[src/rtl/conv_loader_pkg.sv]
// Shared types for the convolution input loader.
//   loader_state_e : load sequencing FSM states
package conv_loader_pkg;

    typedef enum logic [1:0] {
        S_START  = 2'd0,
        S_LOAD_W = 2'd1,
        S_LOAD_X = 2'd2,
        S_DONE   = 2'd3
    } loader_state_e;

endpackage

[src/rtl/counter_with_clr.sv]
// Clearable up-counter used as a memory address generator.
// Ports:
//   clk_i    : clock
//   reset_i  : synchronous active-high reset
//   incr_i   : advance count by one
//   clr_i    : return count to zero (wins over incr_i)
//   count_o  : current count
module counter_with_clr #(
    parameter int OUTW = 4
) (
    input  logic            clk_i,
    input  logic            reset_i,
    input  logic            incr_i,
    input  logic            clr_i,
    output logic [OUTW-1:0] count_o
);

    logic [OUTW-1:0] count_q;
    logic [OUTW-1:0] count_d;

    // The last beat of a matrix both writes and clears; clearing must win
    // so the next set starts at address 0.
    always_comb begin
        count_d = count_q;
        if (clr_i)
            count_d = '0;
        else if (incr_i)
            count_d = count_q + OUTW'(1);
    end

    always_ff @(posedge clk_i) begin
        if (reset_i)
            count_q <= '0;
        else
            count_q <= count_d;
    end

    assign count_o = count_q;

endmodule

[src/rtl/conv_input_loader.sv]
// Streams a kernel (optional) and an input matrix into two write ports.
// A set is either K*K kernel elements followed by R*R input elements
// (new_W=1 on the first beat) or only R*R input elements (new_W=0), after
// which the loader holds until the compute engine pulses compute_finished.
//
// State table:
//   S_START  | idle, first beat of a set selects kernel or input load
//   S_LOAD_W | writing kernel elements W[1..K*K-1]
//   S_LOAD_X | writing input elements X[..R*R-1]
//   S_DONE   | set complete, buffers held for compute, no beats accepted
//
// Ports:
//   clk, reset                    : clock, synchronous active-high reset
//   INPUT_TDATA/TVALID/TREADY     : element stream handshake
//   new_W                         : first-beat qualifier (1 = kernel follows)
//   X_wr_addr/X_wr_data/X_wr_en   : input-matrix memory write port
//   W_wr_addr/W_wr_data/W_wr_en   : kernel memory write port
//   inputs_loaded                 : high while the set is held in S_DONE
//   compute_finished              : pulse releasing the buffers
module conv_input_loader
    import conv_loader_pkg::*;
#(
    parameter  int INW = 8,
    parameter  int R   = 9,
    parameter  int K   = 4,
    localparam int XAW = $clog2(R*R),
    localparam int WAW = $clog2(K*K)
) (
    input  logic           clk,
    input  logic           reset,
    input  logic [INW-1:0] INPUT_TDATA,
    input  logic           INPUT_TVALID,
    input  logic           new_W,
    output logic           INPUT_TREADY,
    output logic [XAW-1:0] X_wr_addr,
    output logic [INW-1:0] X_wr_data,
    output logic           X_wr_en,
    output logic [WAW-1:0] W_wr_addr,
    output logic [INW-1:0] W_wr_data,
    output logic           W_wr_en,
    output logic           inputs_loaded,
    input  logic           compute_finished
);

    loader_state_e  state_q;
    logic           ready_q;
    logic           loaded_q;
    logic           accept;
    logic           w_last;
    logic           x_last;
    logic           w_clr;
    logic           x_clr;
    logic [WAW-1:0] w_cnt;
    logic [XAW-1:0] x_cnt;

    // Reset gates the write strobes so a beat presented during reset
    // never reaches the memories.
    assign accept = INPUT_TVALID & ready_q & ~reset;

    assign w_last = (w_cnt == WAW'(K*K - 1));
    assign x_last = (x_cnt == XAW'(R*R - 1));

    assign W_wr_en = accept & (((state_q == S_START) & new_W) | (state_q == S_LOAD_W));
    assign X_wr_en = accept & (((state_q == S_START) & ~new_W) | (state_q == S_LOAD_X));

    assign w_clr = W_wr_en & w_last;
    assign x_clr = X_wr_en & x_last;

    assign W_wr_addr = w_cnt;
    assign X_wr_addr = x_cnt;
    assign W_wr_data = INPUT_TDATA;
    assign X_wr_data = INPUT_TDATA;

    assign INPUT_TREADY  = ready_q;
    assign inputs_loaded = loaded_q;

    counter_with_clr #(.OUTW(WAW)) u_w_cnt (
        .clk_i   (clk),
        .reset_i (reset),
        .incr_i  (W_wr_en),
        .clr_i   (w_clr),
        .count_o (w_cnt)
    );

    counter_with_clr #(.OUTW(XAW)) u_x_cnt (
        .clk_i   (clk),
        .reset_i (reset),
        .incr_i  (X_wr_en),
        .clr_i   (x_clr),
        .count_o (x_cnt)
    );

    // ready/loaded are registered alongside the state so neither has a
    // combinational path from the stream inputs.
    always_ff @(posedge clk) begin
        if (reset) begin
            state_q  <= S_START;
            ready_q  <= 1'b1;
            loaded_q <= 1'b0;
        end else begin
            case (state_q)
                S_START: begin
                    if (accept)
                        state_q <= new_W ? S_LOAD_W : S_LOAD_X;
                end
                S_LOAD_W: begin
                    if (w_clr)
                        state_q <= S_LOAD_X;
                end
                S_LOAD_X: begin
                    if (x_clr) begin
                        state_q  <= S_DONE;
                        ready_q  <= 1'b0;
                        loaded_q <= 1'b1;
                    end
                end
                S_DONE: begin
                    if (compute_finished) begin
                        state_q  <= S_START;
                        ready_q  <= 1'b1;
                        loaded_q <= 1'b0;
                    end
                end
                default: begin
                    state_q  <= S_START;
                    ready_q  <= 1'b1;
                    loaded_q <= 1'b0;
                end
            endcase
        end
    end

endmodule

[config.mk]
export PLATFORM = ihp-sg13g2
export DESIGN_NAME = conv_input_loader
export DESIGN_NICKNAME = d
export VERILOG_FILES = /design/src/rtl/conv_loader_pkg.sv /design/src/rtl/counter_with_clr.sv /design/src/rtl/conv_input_loader.sv
export SDC_FILE = /design/constraint.sdc
export NUM_CORES = 1
export LEC_CHECK = 0
export ABC_AREA = 1
export BUFFER_PORTS_ARGS = -buffer_cell sg13g2_buf_2
export CORE_AREA = 20 20 83 86
export DETAILED_ROUTE_END_ITERATION = 12
export DIE_AREA = 0 0 103 106
export PLACE_DENSITY_LB_ADDON = 0.05
export SKIP_LAST_GASP = 1
export SYNTH_ARGS = -nofsm -noshare
export SYNTH_HDL_FRONTEND = slang
export SYNTH_SLANG_ARGS = --single-unit
[constraint.sdc]
create_clock -name clk -period 2.4 [get_ports clk]
set_input_delay 0.6 -clock clk [delete_from_list [all_inputs] [get_ports clk]]
set_output_delay 0.6 -clock clk [all_outputs]
set_load 0.02 [all_outputs]
==> results by group, run 1 <==
Global route
  • Gr ovfl total: 0
  • GRT Total Usage: under 10%
  • Metal4 usage: 0.368%
  • Vias in the first global route: approximately 700
  • Metal2 usage: under 10%
  • Grt Metal3 use: about 5.3%
  • First-pass GRT wire length: 3970 um
  • Initial antenna violation count: 0
  • GRT Max-Usage Layer: Metal2
  • Largest net degree at the start of global routing: 8

Critical path
  • Worst-path fanout max: 6
  • Crit Path Class: in -> out
  • Path depth of the worst reg2reg path: 8
  • Crit start category: input pin
  • WP data arrival: 1210 ps
  • Crit path capture type: output port
  • Worst r2r src: state_q[1]$_SDFFE_PP0P_
  • R2r setup slk: around 1300 ps
  • R2R Path End: u_x_cnt.count_o[6]$_SDFFE_PP0P_
  • Worst path required time: approximately 1800 ps

Detailed routing
  • WL Metal2: roughly 1300 um
  • ANT nets after route: 0
  • DR WL/cell: around 18 um
  • Vias after detailed routing: ~660
  • Routed wire length: 2380 um
  • Iter 0 DRT Violations: 12
  • DRC viols: 0
  • Wire length on Metal3: roughly 1100 um
  • WL Metal4: ~46 um
  • Pre-antenna DRT Iters: 4
  • Via-per-instance ratio: between 4 and 5

Yosys
  • Top-area cell type share of the netlist area: around 48%
  • Synthesized netlist cell count: 112
  • Number of synthesized register bits: 15
  • Post-Syn Area: approximately 1500 um2
  • Synth unique cells: 19
  • Post-synth top cells: nor2_1, buf_1, dfrbpq_1, nand2_1
  • Yosys warning total: 1
  • Synth Flop Type: dfrbpq_1
  • Top-count cell post-synth: nor2_1
  • Synth area leader: dfrbpq_1
  • Avg Cell Area, Syn: 13.8 um2
  • Seq/Total Area, Yosys: roughly 48%
  • Largest cells by area after synthesis: dfrbpq_1, nor2_1, buf_1

Power and ir drop
  • Worst vdd ir: roughly 1.8 mV
  • Pwr/cell area: 283 nW/um2
  • Leak: approximately 130 nW

STA
  • Max-fanout violation count: 0
  • Minimum clock period: roughly 1800 ps
  • Clock skew: ~5.6 ps
  • Fin. max-slew vios: 0
  • Unrepaired setup endpoints after global routing: no
  • Final hold violations: 0
  • Setup Total Neg Slack: 0 ps
  • Slew of the pin with the lowest slew margin: between 150 and 200 ps
  • Setup violations, final: 0
  • Max-Slew Margin vs Limit: between 90% and 100%
  • Tcrit/Tclk final: between 70% and 80%
  • Highest clock rate: ~550 MHz

CTS
  • Clock root buffer: buf_2
  • Clock sinks: 15
  • CTS Buf Count: 5
  • Postcts setup bufs: 0
  • Maximum root-to-sink buffer count: 2
  • Clock Latency Late Sink: ~180 ps
  • CTS tree: built
  • CTS resizes: 0
  • H-tree depth: 2
  • Cts hold-fix bufs: 0
  • CTS clk-pin slew, worst paths: about 50 ps

Floorplan
  • Core ar.: about 3800 um2
  • Tap Count: 0
  • Die width: ~100 um
  • Die H: 106 um
  • Die area: approximately 11000 um2
  • I/O pin count: 44
  • Starting Density: approximately 41%
  • Site row count: 16

Final layout
  • Final nets: roughly 150
  • Seq. cell area: ~730 um2
  • Area Growth Syn to Fin: 13.5%
  • Non-filler instance count after layout: ~140
  • Share of cells above drive strength 1: about a quarter
  • Fillcell total: about 250
  • Area of the multi-input gates: between 600 and 700 um2
  • Diode count: 0

Min path
  • Hold WC Path Type: reg -> reg
  • Hold path start: inputs_loaded$_SDFFE_PP0P_
  • Worst Hold Path EP: inputs_loaded$_SDFFE_PP0P_
  • Hold path depth: 2

Place
  • Placer Congestion: 0.471
  • DP Cell Count: between 100 and 150
  • Port Buffers: 19
  • Hpwl dp: roughly 1900 um

Run
  • Total of max-cap violations: 0

Run status
  • Outcome: complete, no violations
worst max-delay path, cell delays in order:
cell and delay (ps):
buf_2 90, inv_8 30, nand3_1 140, nor2_2 190, buf_2 150
flip-flops by register name, summed over array words and instances, names as in the netlist:
name             count
INPUT_TREADY         1
state_q              2
inputs_loaded        1
u_w_cnt.count_o      4
u_x_cnt.count_o      7
per-layer routing:
metal   vias to the layer above  share of wire [%]
Metal1                      387                  -
Metal4                        0                1.9
Metal3                       18                 45
Metal5                        -                  0
Metal2                      257                 53
cell families after synthesis:
logic type | Yosys count | share of synthesized area [%]
and+or+nand+nor | 60 | 33.2
buffers and inverters | 26 | 11.9
DFF | 15 | 47.6
AOI/OAI and AO/OA | 8 | 4.94
xor gates and xnor gates | 2 | 1.88
other | 1 | 0.471
cells in the final DEF (no fill, tap or decap):
| cell type | Yosys | routed |
|---|---|---|
| a21o_1 | 1 | 1 |
| nor2_1 | 18 | 18 |
| nor2b_1 | 3 | 3 |
| o21ai_1 | 2 | 2 |
| nor3_1 | 9 | 9 |
| tiehi | 1 | 15 |
| and3_1 | 1 | 1 |
| nor2_2 | 2 | 2 |
| nand2_2 | 3 | 3 |
| nand2_1 | 13 | 13 |
| inv_8 | 1 | 1 |
| nand3_1 | 9 | 9 |
| nor3_2 | 1 | 1 |
| nor2b_2 | 1 | 1 |
| inv_1 | 9 | 10 |
| buf_2 | 0 | 24 |
| dfrbpq_1 | 15 | 15 |
| xnor2_1 | 2 | 2 |
| a21oi_1 | 5 | 5 |
metrics by stage:
step                power (mW)  hold slack, ps  utilization (%)  instance area, um2  setup WS, ps
finish                   0.495             304             46.4                1750           589
global placement         0.404             290             45.0                1700           601
CTS                      0.501             308             46.4                1750           581
detailed placement       0.403             292             45.0                1700           579
floorplan                0.402             329                -                1640           848
global route             0.517             322             46.4                1750           528
worst max-delay path by stage:
stage | from | endpoint | slack [ps] | depth (start not counted)
4_1_cts | reset | X_wr_en | 580 | 5
5_1_grt | reset | X_wr_en | 530 | 5
3_5_place_dp | reset | X_wr_en | 580 | 5
2_1_floorplan | reset | X_wr_en | 850 | 3
3_3_place_gp | reset | X_wr_en | 600 | 5
6_report | reset | X_wr_en | 590 | 5
cell type report:
class | count | area share [%]
inverters | 10 | 3.83
clock buffers | 5 | 2.59
clock inverters | 1 | 0.311
flip-flops and latches | 15 | 42.0
multi-input cells | 70 | 35.2
repair buffers | 19 | 9.84
tie cells | 15 | 6.22
power breakdown:
part	internal, mW	total, mW	switching (mW)
clock	0.0423	0.0965	0.0541
sequential	0.347	0.353	0.00648
combinational	0.0170	0.0453	0.0282
No activity file was read; power rests on OpenSTA's default activity.
==> inputs of run 2 (changes only) <==
- clock period: 2.4 -> 1.8 ns (I/O delays scaled with it)
==> results by group, run 2 (synthesized netlist as in run 1, its figures left out) <==
Run status
  • Outcome: complete, no violations

STA
  • Clock skew: 5.41 ps (-0.203 ps)
  • Minimum clock period: approximately 1500 ps
  • Max-fanout violation count: 0 (unchanged)
  • Final hold violations: 0 (unchanged)
  • Tcrit/Tclk final: between 80% and 90%
  • Unrepaired setup endpoints after global routing: no
  • Fin. max-slew vios: 0 (unchanged)
  • Setup violations, final: 0 (unchanged)
  • Setup Total Neg Slack: 0 ps (unchanged)
  • Final worst slack: 293 ps (-297 ps)
  • Highest clock rate: between 600 and 700 MHz
  • Slew of the pin with the lowest slew margin: 212 ps (+12.8 ps)
  • Max-Slew Margin vs Limit: 91.5% (-0.51 points)

Final layout
  • Most frequent cells in the layout: buf_2, nor2_1, dfrbpq_1, tiehi, nand2_1
  • Diode count: 0 (unchanged)
  • Area of the multi-input gates: 617 um2 (unchanged)
  • Max FFs per register: 7 (unchanged)
  • Most common cell after layout, fill and taps aside: buf_2
  • Non-filler instance count after layout: 135 (unchanged)
  • Area Growth Syn to Fin: 13.5% (unchanged)
  • Seq. cell area: 735 um2 (unchanged)
  • Share of cells above drive strength 1: 23.7% (unchanged)
  • Fillcell total: 251 (+1.2%)
  • Final nets: 149 (unchanged)

Critical path
  • Worst-path fanout max: 6 (unchanged)
  • Slowest-stage cell, CP: nor2_2
  • Worst-path cell chain: buf_2 > inv_8 > nand3_1 > nor2_2 > buf_2
  • Top Family by Delay on Critical Path: simple AND/OR/NAND/NOR gates
  • CP Launch Point: reset
  • R2r setup slk: 700 ps (-590 ps)
  • Worst r2r src: state_q[1]$_SDFFE_PP0P_
  • Crit path capture type: output port
  • WP data arrival: 1060 ps (-150 ps)
  • Crit path top cell by count: buf_2
  • Slowest stage delay, CP: 190 ps (about the same)
  • Crit start category: input pin
  • WP buf/inv: 3 (unchanged)
  • Crit Path Class: in -> out
  • Worst path required time: 1350 ps (-450 ps)

Place
  • Setup WS pre-CTS: 291 ps (-287 ps)
  • DP Cell Count: 129 (unchanged)
  • Hpwl dp: 1970 um (+2.0%)
  • Port Buffers: 19 (unchanged)
  • Placer Congestion: 0.471 (about the same)

Min path
  • Hold path start: inputs_loaded$_SDFFE_PP0P_
  • Hold WC Path Type: reg -> reg

CTS
  • Clock Latency Late Sink: 180 ps (about the same)
  • CTS Buf Count: 5 (unchanged)
  • Cts hold-fix bufs: 0 (unchanged)
  • Clock root buffer: buf_2
  • CTS tree: built
  • Maximum root-to-sink buffer count: 2 (unchanged)
  • CTS resizes: 0 (unchanged)
  • Postcts setup bufs: 0 (unchanged)
  • H-tree depth: 2 (unchanged)
  • CTS clk-pin slew, worst paths: 50 ps (about the same)
  • Clock sinks: 15 (unchanged)

Floorplan
  • Die H: 106 um (unchanged)
  • I/O pin count: 44 (unchanged)
  • Site row count: 16 (unchanged)
  • Starting Density: 40.9% (unchanged)
  • Die width: 103 um (unchanged)
  • Die area: 10900 um2 (unchanged)
  • Core ar.: 3770 um2 (unchanged)
  • Tap Count: 0 (unchanged)

Detailed routing
  • Wire length on Metal3: 1100 um (+3.2%)
  • Via-per-instance ratio: 4.91 (+0.15%)
  • ANT nets after route: 0 (unchanged)
  • Pre-antenna DRT Iters: 4 (unchanged)
  • WL Metal2: 1280 um (+0.87%)
  • Uppermost layer routed: Metal4
  • DR WL/cell: 18.1 um (+2.4%)
  • Iter 0 DRT Violations: 18 (+6)
  • Vias after detailed routing: 663 (+0.15%)
  • DRC viols: 0 (unchanged)
  • Routed wire length: 2440 um (+2.4%)
  • WL Metal4: 59 um (+28%)

Global route
  • First-pass GRT wire length: 4090 um (+2.9%)
  • Gr ovfl total: 0 (unchanged)
  • Vias in the first global route: 733 (+4.1%)
  • Initial antenna violation count: 0 (unchanged)
  • GRT Total Usage: 3.55% (+0.077 points)
  • Largest net degree at the start of global routing: 8 (unchanged)

Power and ir drop
  • Pwr/cell area: 378 nW/um2 (+34%)
  • Worst vdd ir: 1.92 mV (+7.0%)
  • Leak: 128 nW (-0.92%)

Run
  • Total of max-cap violations: 0 (unchanged)
==> run 2: per-layer routing <==
layer / global-route usage (%) / vias up
Metal2: 8.69 / 257
Metal3: 5.66 / 20
Metal1: - / 386
Metal5: 0 / -
Metal4: 0.368 / 0
==> run 2: path summary, 6_finish.rpt <==
kind | cells after the start | end
hold / removal | 2 | inputs_loaded$_SDFFE_PP0P_
hold reg to reg | 2 | inputs_loaded$_SDFFE_PP0P_
setup reg to reg | 8 | u_x_cnt.count_o[6]$_SDFFE_PP0P_
setup / recovery | 5 | X_wr_en
==> run 2: stage by stage <==
| step | area (um2) | hold WS [ps] | power, mW | utilization (%) |
|---|---|---|---|---|
| after floorplan | 1640 | 329 | 0.536 | - |
| after global placement | 1700 | 289 | 0.538 | 45.0 |
| after detailed placement | 1700 | 294 | 0.538 | 45.0 |
| after CTS | 1750 | 310 | 0.672 | 46.4 |
| after global routing | 1750 | 336 | 0.696 | 46.4 |
| final | 1750 | 307 | 0.662 | 46.4 |
==> run 2: worst min-delay path: stages, from the launching register on <==
cell,delay (ps)
dfrbpq_1,190
nand2_1,40
a21oi_1,50
==> run 2: final cells by class <==
| type | count | share of cell area, % |
|---|---|---|
| timing repair buffer | 19 | 9.84 |
| multi-input combinational | 70 | 35.2 |
| clock buffer | 5 | 2.59 |
| tie | 15 | 6.22 |
| clock inverter | 1 | 0.311 |
| sequential | 15 | 42.0 |
| inverter | 10 | 3.83 |
==> run 2: power by group <==
group	internal, mW	total [mW]	switching, mW
combinational	0.0227	0.0608	0.0381
sequential	0.462	0.471	0.00851
clock	0.0565	0.131	0.0739
total	0.541	0.662	0.120
